<file path="src/rtl/ac97_frame_rx.sv">
// AC'97 serial-input receiver. It oversamples the codec bit clock in the system clock
// domain, frames the 256-bit stream and extracts the slot 3/4 PCM capture samples.
// It also keeps a peak-hold magnitude of the left channel.
module ac97_frame_rx #(
    parameter int SYNC_STAGES = 2
) (
    input  logic        Clock,
    input  logic        Reset,
    input  logic        BitClk,
    input  logic        Sync,
    input  logic        SData,
    input  logic        ClearPeak,
    output logic [19:0] LeftSample,
    output logic [19:0] RightSample,
    output logic        SampleValid,
    output logic        CodecReady,
    output logic [19:0] PeakMag,
    output logic        FrameError
);

    typedef enum logic {HUNT, RUN} state_t;

    state_t state_q, state_d;

    logic [SYNC_STAGES-1:0] bclk_sync_q, bclk_sync_d;
    logic [SYNC_STAGES-1:0] sync_sync_q, sync_sync_d;
    logic [SYNC_STAGES-1:0] sdat_sync_q, sdat_sync_d;
    logic                   bclk_prev_q, bclk_prev_d;
    logic                   sync_prev_q, sync_prev_d;
    logic [7:0]             cnt_q, cnt_d;
    logic [15:0]            tag_q, tag_d;
    logic [19:0]            left_sr_q, left_sr_d;
    logic [19:0]            right_sr_q, right_sr_d;
    logic signed [19:0]     left_q, left_d;
    logic signed [19:0]     right_q, right_d;
    logic                   valid_q, valid_d;
    logic                   ready_q, ready_d;
    logic                   ferr_q, ferr_d;
    logic [19:0]            peak_q, peak_d;

    logic       bclk_s, sync_s, sdat_s;
    logic       strobe, frame_start;
    logic       bit_en, resync, commit;
    logic [7:0] idx;
    logic [19:0] right_new;
    logic [19:0] mag;

    // |x| for a 20-bit two's complement sample; the most negative value saturates.
    function automatic logic [19:0] sat_abs(input logic signed [19:0] x);
        logic signed [19:0] neg;
        neg = -x;
        if (x == $signed({1'b1, 19'b0}))
            return 20'h7FFFF;
        else if (x[19])
            return neg;
        else
            return x;
    endfunction

    assign bclk_s      = bclk_sync_q[SYNC_STAGES-1];
    assign sync_s      = sync_sync_q[SYNC_STAGES-1];
    assign sdat_s      = sdat_sync_q[SYNC_STAGES-1];
    assign strobe      = bclk_prev_q & ~bclk_s;
    assign frame_start = strobe & sync_s & ~sync_prev_q;

    // Equal-depth synchronizers keep BitClk, Sync and SData mutually aligned.
    always_comb begin
        bclk_sync_d = {bclk_sync_q[SYNC_STAGES-2:0], BitClk};
        sync_sync_d = {sync_sync_q[SYNC_STAGES-2:0], Sync};
        sdat_sync_d = {sdat_sync_q[SYNC_STAGES-2:0], SData};
        bclk_prev_d = bclk_s;
    end

    // Framing FSM: find the first sync edge, then count bits and flag bad frame lengths.
    always_comb begin
        state_d     = state_q;
        cnt_d       = cnt_q;
        sync_prev_d = sync_prev_q;
        bit_en      = 1'b0;
        resync      = 1'b0;
        idx         = cnt_q;
        if (strobe) begin
            sync_prev_d = sync_s;
            case (state_q)
                HUNT: begin
                    if (frame_start) begin
                        state_d = RUN;
                        idx     = 8'd0;
                        bit_en  = 1'b1;
                    end
                end
                RUN: begin
                    bit_en = 1'b1;
                    if (frame_start) begin
                        idx    = 8'd0;
                        resync = (cnt_q != 8'd255);
                    end else begin
                        idx = cnt_q + 8'd1;
                    end
                end
                default: state_d = HUNT;
            endcase
            if (bit_en)
                cnt_d = idx;
        end
    end

    // Slot capture, sample commit at bit 95 and left-channel peak hold.
    always_comb begin
        tag_d      = tag_q;
        left_sr_d  = left_sr_q;
        right_sr_d = right_sr_q;
        left_d     = left_q;
        right_d    = right_q;
        valid_d    = 1'b0;
        ready_d    = ready_q;
        ferr_d     = ferr_q | resync;
        peak_d     = peak_q;
        commit     = 1'b0;
        right_new  = {right_sr_q[18:0], sdat_s};
        mag        = sat_abs($signed(left_sr_q));
        if (bit_en) begin
            if (resync) begin
                left_sr_d  = '0;
                right_sr_d = '0;
            end
            if (idx < 8'd16)
                tag_d = {tag_q[14:0], sdat_s};
            if (idx == 8'd15)
                ready_d = tag_q[14];
            if (idx >= 8'd56 && idx <= 8'd75)
                left_sr_d = {left_sr_q[18:0], sdat_s};
            if (idx >= 8'd76 && idx <= 8'd95)
                right_sr_d = right_new;
            if (idx == 8'd95 && tag_q[15] && tag_q[12] && tag_q[11])
                commit = 1'b1;
        end
        if (commit) begin
            left_d  = $signed(left_sr_q);
            right_d = $signed(right_new);
            valid_d = 1'b1;
        end
        if (ClearPeak)
            peak_d = commit ? mag : 20'd0;
        else if (commit && mag > peak_q)
            peak_d = mag;
    end

    // State register; reset returns everything, including the synchronizers, to zero.
    always_ff @(posedge Clock) begin
        if (Reset) begin
            state_q     <= HUNT;
            bclk_sync_q <= '0;
            sync_sync_q <= '0;
            sdat_sync_q <= '0;
            bclk_prev_q <= 1'b0;
            sync_prev_q <= 1'b0;
            cnt_q       <= '0;
            tag_q       <= '0;
            left_sr_q   <= '0;
            right_sr_q  <= '0;
            left_q      <= '0;
            right_q     <= '0;
            valid_q     <= 1'b0;
            ready_q     <= 1'b0;
            ferr_q      <= 1'b0;
            peak_q      <= '0;
        end else begin
            state_q     <= state_d;
            bclk_sync_q <= bclk_sync_d;
            sync_sync_q <= sync_sync_d;
            sdat_sync_q <= sdat_sync_d;
            bclk_prev_q <= bclk_prev_d;
            sync_prev_q <= sync_prev_d;
            cnt_q       <= cnt_d;
            tag_q       <= tag_d;
            left_sr_q   <= left_sr_d;
            right_sr_q  <= right_sr_d;
            left_q      <= left_d;
            right_q     <= right_d;
            valid_q     <= valid_d;
            ready_q     <= ready_d;
            ferr_q      <= ferr_d;
            peak_q      <= peak_d;
        end
    end

    assign LeftSample  = left_q;
    assign RightSample = right_q;
    assign SampleValid = valid_q;
    assign CodecReady  = ready_q;
    assign PeakMag     = peak_q;
    assign FrameError  = ferr_q;

endmodule

</file>
<file path="config.mk">
export PLATFORM = ihp-sg13g2
export DESIGN_NAME = ac97_frame_rx
export DESIGN_NICKNAME = d
export VERILOG_FILES = /design/src/rtl/ac97_frame_rx.sv
export SDC_FILE = /design/constraint.sdc
export NUM_CORES = 1
export LEC_CHECK = 0
export ABC_AREA = 1
export BUFFER_PORTS_ARGS = -buffer_cell sg13g2_buf_1
export CAP_MARGIN = 5
export CELL_PAD_IN_SITES_DETAIL_PLACEMENT = 1
export CELL_PAD_IN_SITES_GLOBAL_PLACEMENT = 1
export CORE_UTILIZATION = 29
export DETAILED_ROUTE_END_ITERATION = 12
export PLACE_DENSITY = 0.64
export SLEW_MARGIN = 20
export SYNTH_ARGS = -nofsm -noshare
export SYNTH_HDL_FRONTEND = slang
export SYNTH_SLANG_ARGS = --single-unit
</file>
<file path="constraint.sdc">
create_clock -name Clock -period 6.5 [get_ports Clock]
set_clock_uncertainty 0.15 [all_clocks]
set_input_delay 0.325 -clock Clock [delete_from_list [all_inputs] [get_ports Clock]]
set_output_delay 0.325 -clock Clock [all_outputs]
set_load 0.005 [all_outputs]
</file>
==> results.yml, run 1 <==
status:
  outcome: "finished, violations left"
  failing_checks: "fanout limit"
clocking:
  cts_hold_buffers: 4
  htree_num_levels: 5
  cts_setup_buffers: 0
  path_clk_slew_ps: 30
  clock_latency_ps: 370
  tritoncts: "done"
  cts_num_sinks: 134
  clockRootBuffer: "sg13g2_buf_8"
  ctsLongestPathBuffers: 3
  cts_inserted_buffers: 49
  post_cts_resized: 0
global_routing:
  use_metal4: 0
  track_usage: 0.05738
  via_count_of_the_first_global_routing_pass: 6430
  number_of_antenna_violations_at_the_first_check_in_global_routing: 0
  grt_max_degree: 17
  globalRoute.busiestLayer: "Metal2"
  grt_pass1_wl_mm: 40.56
  globalRoutemetal3Util: 0.08996
  overflow: 0
  grt_util_metal2: 0.1449
timing:
  drv_fanout: 1
  tightest_slew_ps: 394.1
  slew_violations: 0
  timing.final.crit_period_ps: 3609
  worst_slew_margin_rel: 0.8428
  max_freq_mhz: 277.1
  hold_violations: 0
  setup_viol_count_final: 0
  setup_total_negative_slack_ps: 0
  post-route-period-util: 0.5552
  unrepaired_setup_endpoints_after_global_routing: "no"
detailed_routing:
  drt-initial-drc-count: 228
  drcViolationCount: 0
  total_wire_length_after_detailed_routing_mm: 24.93
  route.vias.total: 5818
  drt-metal2-wl_mm: 14.01
  dr_wl_metal4_um: 195
  detail-route-antenna-nets: 0
  ratio_of_routed_vias_to_standard_cells: 5.204
  dr.pass1.iters: 4
  avgRoutedWirePerCell_um: 22.30
  metal3_length_mm: 10.73
cells_and_area:
  fillers: 3187
  flow.area_growth_from_synthesis_pct: 21.96
  final_design_utilization: 0.3578
  proportion_of_layout_cells_with_a_drive_suffix_above_1: 0.07871
  num_antenna_cells: 0
  final_net_count: 1120
power_and_ir_drop:
  swShare: 0.1591
  share_comb_of_total_power: 0.028
  seq_power_share: 0.505
  power.leakage_nw: 1718
  internal_power_mw: 1.880
  power_per_cell_area_nw_per_um2: 143.8
  pwr-share-clk: 0.467
  power_switching_uw: 355.9
  worst_ir_drop_vdd_uv: 1542
synthesis:
  yosysUniqueCellTypes: 28
  syn_area_per_cell_sq_um: 14.94
  synth_sequential_area_ratio: 0.5144
  synth_area_leader_cell: "sg13g2_dfrbpq_1"
  synth.cell_area_sq_um: 12760
  synthDominantCellAreaShare: 0.5144
  number_of_flip_flops_and_latches_in_the_synthesized_netlist: 134
  synth.area.top_cells: "sg13g2_dfrbpq_1 51%, sg13g2_nand2_1 7.8%, sg13g2_a21oi_1 5.3%"
  synth_warnings: 1
  syn_inst: 854
floorplan:
  pin_count: 69
  die_area_sq_um: 59920
  die_w_um: 244.8
  taps: 0
  core_area_sq_um: 43510
  start_util: 0.2933
  placement_rows: 55
  die_h_um: 244.8
placement:
  io_buffers: 67
  dpl.hpwl_mm: 18.89
  finalWeightedCongestion: 0.4566
hold_path:
  worst_hold_path_type: "register to register"
setup_path:
  crit_required_ps: 6600
  crit_path_start_kind: "register"
  timing_worst_setup_path_type: "register to register"
  worstSetupEndpointType: "register"
  cp_data_arrival_time_ps: 3710
  crit_path_max_fanout: 8
job:
  cap_violations: 0
==> layout by cell type (no fill, tap or decap), types with 33 or more instances in the layout <==
master	synthesis	final
sg13g2_nand2_1	137	137
sg13g2_dfrbpq_1	134	134
sg13g2_tiehi	1	134
sg13g2_buf_1	38	128
sg13g2_inv_1	112	118
sg13g2_nor2_1	76	76
sg13g2_a21oi_1	75	75
sg13g2_o21ai_1	73	73
sg13g2_nand3_1	45	45
sg13g2_a22oi_1	34	34
sg13g2_buf_8	6	33
==> registers in the layout, summed over array words and instances, names as in the netlist, 2 cells and up <==
register / count
bclk_sync_q: 2
RightSample: 20
LeftSample: 20
sync_sync_q: 2
left_sr_q: 20
right_sr_q: 19
tag_q: 16
cnt_q: 8
sdat_sync_q: 2
PeakMag: 19
==> worst paths after layout <==
check | start | endpoint | slack, ps | depth (start not counted)
setup / recovery | left_sr_q[0] | PeakMag[13] | 2890 | 23
hold / removal | sync_sync_q[0] | sync_sync_q[1] | 110 | 1
setup reg to reg | left_sr_q[0] | PeakMag[13] | 2890 | 23
hold reg to reg | sync_sync_q[0] | sync_sync_q[1] | 110 | 1
==> cells in the mapped netlist, drive strengths merged <==
cell type	n
a21oi	75
a22oi	34
and2	7
buf	56
dfrbpq	134
inv	112
nand2	161
nand2b	4
nand3	45
nand3b	1
nand4	7
nor2	78
nor2b	34
nor3	13
nor4	1
o21ai	73
tiehi	1
tielo	1
xnor2	11
xor2	6
==> worst max-delay path: stages (launching register included) <==
cell and delay, ps:
sg13g2_dfrbpq_1 220, sg13g2_nor2_2 100, sg13g2_nand4_1 220, sg13g2_nor3_2 160, sg13g2_nand4_1 220, sg13g2_nor3_2 120
sg13g2_nand3_1 170, sg13g2_nor3_2 130, sg13g2_nand4_1 300, sg13g2_buf_1 200, sg13g2_buf_1 160, sg13g2_buf_1 160
sg13g2_nand3_1 80, sg13g2_nand3_1 90, sg13g2_nor2_1 70, sg13g2_nand3_1 110, sg13g2_nor3_1 120, sg13g2_nor2_1 70
sg13g2_nand2_2 50, sg13g2_buf_1 160, sg13g2_buf_1 210, sg13g2_nand3_1 130, sg13g2_nand2_2 50, sg13g2_nor2b_2 30
==> routing by layer <==
| layer | share of wire | vias up |
|---|---|---|
| Metal5 | 0 | - |
| Metal4 | 0.0078 | 0 |
| Metal3 | 0.43 | 36 |
| Metal2 | 0.56 | 2545 |
| Metal1 | - | 3237 |
==> final cells by class <==
type | count | area (sq um) | area share
tie | 135 | 979.8 | 0.06294
sequential | 134 | 6565 | 0.4217
clock buffer | 49 | 1504 | 0.09663
clock inverter | 6 | 32.66 | 0.002098
multi-input combinational | 550 | 4881 | 0.3136
inverter | 112 | 609.6 | 0.03917
timing repair buffer | 132 | 994.3 | 0.06388
==> per-stage QoR <==
stage | hold slack (ps) | worst slack, ps | instances | total power [mW] | instance area [sq um]
finish | 105.7 | 2891 | 1118 | 2.238 | 15570
global route | 119.0 | 2420 | 1118 | 2.310 | 15570
detailed placement | 98.91 | 2874 | 1059 | 1.201 | 13960
CTS | 106.4 | 2874 | 1118 | 2.258 | 15570
global placement | 98.73 | 3058 | 1059 | 1.201 | 13960
floorplan | 96.36 | 3942 | 987 | 1.187 | 13730
==> cell families after synthesis <==
group	after synthesis	share of synthesized area
DFF	134	0.5144
and+or+nand+nor	351	0.2289
AOI/OAI and AO/OA	182	0.1341
other	2	0.001137
xor gates and xnor gates	17	0.01934
buffers and inverters	168	0.1021
==> power groups by stage <==
stage	Sequential, mW	Clock, mW	Combinational (mW)
floorplan	1.14	0	0.0488
global placement	1.14	0	0.0609
detailed placement	1.14	0	0.0610
CTS	1.13	1.07	0.0627
global route	1.13	1.11	0.0732
finish	1.13	1.04	0.0628
Note: power is estimated with default switching activity, not from simulation.
==> run 2: changes to the inputs <==
--- a/config.mk
+++ b/config.mk
@@ -5,14 +5,14 @@
 export SDC_FILE = /design/constraint.sdc
 export NUM_CORES = 1
 export LEC_CHECK = 0
-export ABC_AREA = 1
+export ABC_AREA = 0
 export BUFFER_PORTS_ARGS = -buffer_cell sg13g2_buf_1
 export CAP_MARGIN = 5
 export CELL_PAD_IN_SITES_DETAIL_PLACEMENT = 1
 export CELL_PAD_IN_SITES_GLOBAL_PLACEMENT = 1
 export CORE_UTILIZATION = 29
 export DETAILED_ROUTE_END_ITERATION = 12
-export PLACE_DENSITY = 0.64
+export PLACE_DENSITY = 0.66
 export SLEW_MARGIN = 20
 export SYNTH_ARGS = -nofsm -noshare
 export SYNTH_HDL_FRONTEND = slang
==> constraint.sdc (replaced) <==
create_clock -name Clock -period 3.2 [get_ports Clock]
set_clock_uncertainty 0.15 [all_clocks]
set_input_delay 0.16 -clock Clock [delete_from_list [all_inputs] [get_ports Clock]]
set_output_delay 0.16 -clock Clock [all_outputs]
set_load 0.005 [all_outputs]
==> results.yml, run 2 <==
status:
  outcome: "finished, violations left"
  failing_checks: "fanout limit"
floorplan:
  die_w_um: 253.6
  pin_count: 69
  die_area_sq_um: 64320
  die_h_um: 253.6
  placement_rows: 57
  core_area_sq_um: 46950
  taps: 0
  start_util: 0.2952
power_and_ir_drop:
  worst_ir_drop_vdd_uv: 4953
  seq_power_share: 0.510
  power_switching_uw: 685.3
  power_per_cell_area_nw_per_um2: 268.0
  internal_power_mw: 3.774
  swShare: 0.1536
  share_comb_of_total_power: 0.013
  pwr-share-clk: 0.477
  power.leakage_nw: 1859
timing:
  hold_violations: 0
  drv_fanout: 1
  worst_slew_margin_rel: 0.8345
  timing.final.crit_period_ps: 2766
  unrepaired_setup_endpoints_after_global_routing: "no"
  post-route-period-util: 0.8644
  tightest_slew_ps: 414.9
  setup_total_negative_slack_ps: 0
  setup_viol_count_final: 0
  max_freq_mhz: 361.5
  slew_violations: 0
synthesis:
  synth.most_common_cell: "sg13g2_nand2_1"
  synth.area.top_cells: "sg13g2_dfrbpq_1 47%, sg13g2_a21oi_1 9.5%, sg13g2_nand2_1 8.3%"
  syn_inst: 913
  yosysUniqueCellTypes: 35
  leading_register_cell_type_out_of_synthesis: "sg13g2_dfrbpq_1"
  synth_area_leader_cell: "sg13g2_dfrbpq_1"
  synth_warnings: 1
  synth.cell_area_sq_um: 13860
  synthDominantCellAreaShare: 0.4736
  synth_sequential_area_ratio: 0.4736
  syn_area_per_cell_sq_um: 15.18
  synth_commonest_cells: "159 x sg13g2_nand2_1, 145 x sg13g2_a21oi_1, 134 x sg13g2_dfrbpq_1"
  number_of_flip_flops_and_latches_in_the_synthesized_netlist: 134
setup_path:
  crit_path_max_fanout: 8
  worstSetupEndpointType: "register"
  cp_data_arrival_time_ps: 2870
  crit_required_ps: 3300
  crit_path_start_kind: "register"
  worst_path_dominant_cell_family: "simple AND/OR/NAND/NOR gates"
  slowest_stage: "sg13g2_or4_1"
  crit_path_max_incr_delay_ps: 310
  reg2reg_depth: 12
  critical_path_buf_inv_count: 3
  crit_path_cell_trace: "or4_1 > nor4_2 > buf_1 > a22oi_1 > nand3b_1 > nand4_1 > or4_1 > nor4_2 > inv_1 > a21o_1 > buf_1 > a21o_1"
  path_depth: 12
  timing_worst_setup_path_type: "register to register"
detailed_routing:
  avgRoutedWirePerCell_um: 25.70
  detail-route-antenna-nets: 0
  drcViolationCount: 0
  dr.pass1.iters: 4
  drt-initial-drc-count: 387
  ratio_of_routed_vias_to_standard_cells: 5.738
  route.vias.total: 6673
  total_wire_length_after_detailed_routing_mm: 29.89
global_routing:
  overflow: 0
  grt_max_degree: 17
  number_of_antenna_violations_at_the_first_check_in_global_routing: 0
  grt_pass1_wl_mm: 48.37
  via_count_of_the_first_global_routing_pass: 7294
  track_usage: 0.06281
clocking:
  cts_num_sinks: 134
  clock_latency_ps: 370
  post_cts_resized: 0
  path_clk_slew_ps: 30
  cts_inserted_buffers: 49
  ctsLongestPathBuffers: 3
  tritoncts: "done"
  cts_hold_buffers: 4
  cts_setup_buffers: 0
  htree_num_levels: 5
  clockRootBuffer: "sg13g2_buf_8"
cells_and_area:
  final-seq-area_sq_um: 6565
  final_net_count: 1165
  proportion_of_layout_cells_with_a_drive_suffix_above_1: 0.04901
  multi_input_area_sq_um: 6298
  most_common_library_cell_in_the_layout_ignoring_fill_and_taps: "sg13g2_nand2_1"
  fillers: 3409
  num_antenna_cells: 0
  most-common-layout-cells: "159 x sg13g2_nand2_1, 149 x sg13g2_buf_1, 145 x sg13g2_a21oi_1, 134 x sg13g2_dfrbpq_1, 134 x sg13g2_tiehi"
  flow.area_growth_from_synthesis_pct: 20.11
  finish.cell_count_without_fillers: 1163
hold_path:
  worst_hold_path_type: "input port to register"
  min_delay_path_depth: 4
placement:
  dp_cells: 1104
  finalWeightedCongestion: 0.4758
  io_buffers: 67
  dpl.hpwl_mm: 22.85
job:
  cap_violations: 0
run 2: cell types whose count changed in the layout (fill, tap and decap cells not counted), moves of 14 or more:
cell / change
sg13g2_inv_1: -93
sg13g2_a21oi_1: +70
sg13g2_o21ai_1: -45
sg13g2_nor2_1: -35
sg13g2_a21o_1: +33
sg13g2_nand2_2: -24
sg13g2_nand2b_1: +23
sg13g2_nand2_1: +22
sg13g2_buf_1: +21
sg13g2_a22oi_1: -20
sg13g2_nand3b_1: +17
sg13g2_and2_1: +14
run 2: path summary, 6_finish.rpt:
check	start	to	slack [ps]
worst max-delay path	left_sr_q[8]	PeakMag[11]	430
worst min-delay path	ClearPeak	PeakMag[7]	100
worst max register to register	left_sr_q[8]	PeakMag[11]	430
worst min register to register	bclk_sync_q[0]	bclk_sync_q[1]	110
run 2: routing by layer:
layer	up-vias	routed length [um]	track usage
Metal5	-	0	0
Metal4	0	399	0
Metal3	59	13360	0.09941
Metal2	3023	16130	0.1578
Metal1	3591	-	-
run 2: final cells by class:
cell class                      instances  share of cell area
Timing Repair Buffer                  155             0.06997
Sequential cell                       134              0.3943
Clock buffer                           49             0.09035
Inverter                               19            0.006213
Clock inverter                          6            0.001962
Tie cell                              135             0.05886
Multi-Input combinational cell        665              0.3783
run 2: power by group through the flow:
stage,registers [mW],clock network [mW],logic (mW)
finish,2.27,2.13,0.0594
global route,2.27,2.25,0.0686
CTS,2.27,2.16,0.0569
detailed placement,2.29,0,0.0538
global placement,2.29,0,0.0537
floorplan,2.29,0,0.0450
run 2: worst min-delay path, cell delays in order:
cell,delay [ps]
sg13g2_buf_1,180
sg13g2_nand3b_1,130
sg13g2_a21o_1,70
sg13g2_o21ai_1,40
run 2: kinds of logic after synthesis:
group,synth area share
muxes,0.009164
and+or+nand+nor,0.2625
AOI/OAI and AO/OA,0.1639
buffers and inverters,0.07095
xor gates and xnor gates,0.01885
other,0.001047
DFF,0.4736
run 2: metrics by stage:
step                power [mW]  hold WS, ps    util  cell area, sq um  setup slack [ps]
CTS                      4.496        54.00  0.3545             16650             450.9
finish                   4.461        95.64  0.3545             16650             433.9
detailed placement       2.347        101.5  0.3204             15050             445.4
global route             4.595        90.54  0.3545             16650             281.6
floorplan                2.337        96.36       -             14830             920.8
global placement         2.347        99.09  0.3204             15050             542.5
==> run 3: changes to the inputs <==
--- a/config.mk
+++ b/config.mk
@@ -12,7 +12,7 @@
 export CELL_PAD_IN_SITES_GLOBAL_PLACEMENT = 1
 export CORE_UTILIZATION = 29
 export DETAILED_ROUTE_END_ITERATION = 12
-export PLACE_DENSITY = 0.66
+export PLACE_DENSITY = 0.56
 export SLEW_MARGIN = 20
 export SYNTH_ARGS = -nofsm -noshare
 export SYNTH_HDL_FRONTEND = slang
==> results.yml, run 3 (synthesis results as in run 2) <==
setup_path:
  crit_path_max_fanout: 8
  crit_path_max_incr_delay_ps: 320
  path_depth: 12
  worst_path_dominant_cell_family: "simple AND/OR/NAND/NOR gates"
  crit_path_start_kind: "register"
  timing_worst_setup_path_type: "register to register"
  crit_path_cell_trace: "or4_1 > nor4_2 > buf_1 > a22oi_1 > nand3b_1 > nand4_1 > or4_1 > a21o_1 > o21ai_1 > a21o_1 > buf_1 > a21o_1"
  critical_path_buf_inv_count: 2
  setup.reg_to_reg.worst_slack_ps: 330
  critical_path.reg2reg.startpoint: "left_sr_q[8]"
  reg2reg_to: "PeakMag[12]"
  crit_required_ps: 3290
  worstSetupEndpointType: "register"
  reg2reg_depth: 12
  slowest_stage: "sg13g2_or4_1"
  cp_data_arrival_time_ps: 2960
  critPathMostFrequentCell: "sg13g2_a21o_1"
timing:
  hold_violations: 0
  setup_viol_count_final: 0
  timing.final.crit_period_ps: 2868
  worst_slew_margin_rel: 0.8335
  post-route-period-util: 0.8962
  max_freq_mhz: 348.7
  timing.final.ws_setup_ps: 332.3
  drv_fanout: 1
  minimum_hold_slack_ps: 58.04
  tightest_slew_ps: 417.5
  unrepaired_setup_endpoints_after_global_routing: "no"
  slew_violations: 0
  setup_total_negative_slack_ps: 0
clocking:
  tritoncts: "done"
  htree_num_levels: 5
  cts_num_sinks: 134
  cts_setup_buffers: 0
  clockRootBuffer: "sg13g2_buf_8"
  ctsLongestPathBuffers: 3
  path_clk_slew_ps: 30
  cts_inserted_buffers: 49
  clock_latency_ps: 370
cells_and_area:
  final_net_count: 1164
  num_antenna_cells: 0
  most_common_library_cell_in_the_layout_ignoring_fill_and_taps: "sg13g2_nand2_1"
  most-common-layout-cells: "159 x sg13g2_nand2_1, 149 x sg13g2_buf_1, 145 x sg13g2_a21oi_1, 134 x sg13g2_dfrbpq_1, 134 x sg13g2_tiehi"
  proportion_of_layout_cells_with_a_drive_suffix_above_1: 0.04819
  flow.area_growth_from_synthesis_pct: 20.08
  finish.cell_count_without_fillers: 1162
detailed_routing:
  total_wire_length_after_detailed_routing_mm: 30.54
  detail-route-antenna-nets: 0
  route.vias.total: 6660
  drt-initial-drc-count: 253
  ratio_of_routed_vias_to_standard_cells: 5.731
  drcViolationCount: 0
  dr.pass1.iters: 4
  avgRoutedWirePerCell_um: 26.29
power_and_ir_drop:
  power_switching_uw: 694.6
  pwr-share-clk: 0.478
  internal_power_mw: 3.774
  seq_power_share: 0.509
  power.leakage_nw: 1866
  power_per_cell_area_nw_per_um2: 268.6
  swShare: 0.1554
  share_comb_of_total_power: 0.013
  finalPower_mw: 4.470
  worst_ir_drop_vdd_uv: 6050
floorplan:
  core_area_sq_um: 46950
  die_area_sq_um: 64320
  start_util: 0.2952
  die_w_um: 253.6
  taps: 0
  placement_rows: 57
  pin_count: 69
  die_h_um: 253.6
global_routing:
  via_count_of_the_first_global_routing_pass: 7209
  grt_pass1_wl_mm: 48.77
  grt_max_degree: 17
  number_of_antenna_violations_at_the_first_check_in_global_routing: 0
  overflow: 0
  track_usage: 0.06401
hold_path:
  hold_end: "PeakMag[4]"
  worst_hold_path_type: "input port to register"
  min_delay_path_depth: 3
  min_from: "ClearPeak"
placement:
  finalWeightedCongestion: 0.4799
  io_buffers: 67
  dpl.hpwl_mm: 23.03
  setup_slack_at_placement_ps: 346.4
  dp_cells: 1103
status:
  failing_checks: "fanout limit"
  outcome: "finished, violations left"
job:
  cap_violations: 0
## run 3: cell count changes in the layout (fill, tap and decap cells not counted), sizes merged
cell / change
buf: -1
## run 3: cell type report
| type | instances | area (sq um) |
|---|---|---|
| fillers | 3409 | 30310 |
| repair buffers | 154 | 1161 |
| clock buffers | 49 | 1504 |
| multi-input cells | 665 | 6298 |
| clock inverters | 6 | 32.66 |
| inverters | 19 | 103.4 |
| tie cells | 135 | 979.8 |
| flip-flops and latches | 134 | 6565 |
## run 3: how the worst max path moves through the flow
| stage | from | end | slack (ps) |
|---|---|---|---|
| 2_1_floorplan | left_sr_q[8] | PeakMag[17] | 920 |
| 3_3_place_gp | left_sr_q[8] | PeakMag[16] | 420 |
| 3_5_place_dp | left_sr_q[8] | PeakMag[14] | 350 |
| 4_1_cts | left_sr_q[8] | PeakMag[12] | 340 |
| 5_1_grt | left_sr_q[8] | PeakMag[18] | 140 |
| 6_report | left_sr_q[8] | PeakMag[12] | 330 |
## run 3: repair_timing
action / CTS / global route
hold endpoints to repair: 5 / 0
gates resized for setup: 0 / 0
hold buffers: 4 / 0
## run 3: power groups by stage
stage                     combinational [mW]  sequential (mW)  clock [mW]
after detailed placement              0.0550             2.29           0
final                                 0.0597             2.27        2.14
after floorplan                       0.0450             2.29           0
after global placement                0.0546             2.29           0
after CTS                             0.0580             2.27        2.18
after global routing                  0.0691             2.27        2.27
## run 3: per-stage QoR
stage	instance area (sq um)	utilization
after floorplan	14830	-
after global placement	15040	0.3203
after detailed placement	15040	0.3203
after CTS	16640	0.3545
after global routing	16640	0.3545
final	16640	0.3545
## run 3: routing by layer
| metal | track usage | wire [um] |
|---|---|---|
| Metal5 | 0 | 0 |
| Metal3 | 0.1028 | 13720 |
| Metal4 | 0 | 292 |
| Metal2 | 0.1589 | 16530 |
## run 3: tightest hold or removal path, delay by kind of cell
kind | cells | cell delay (ps)
compound gates | 2 | 230
buf+inv | 1 | 150
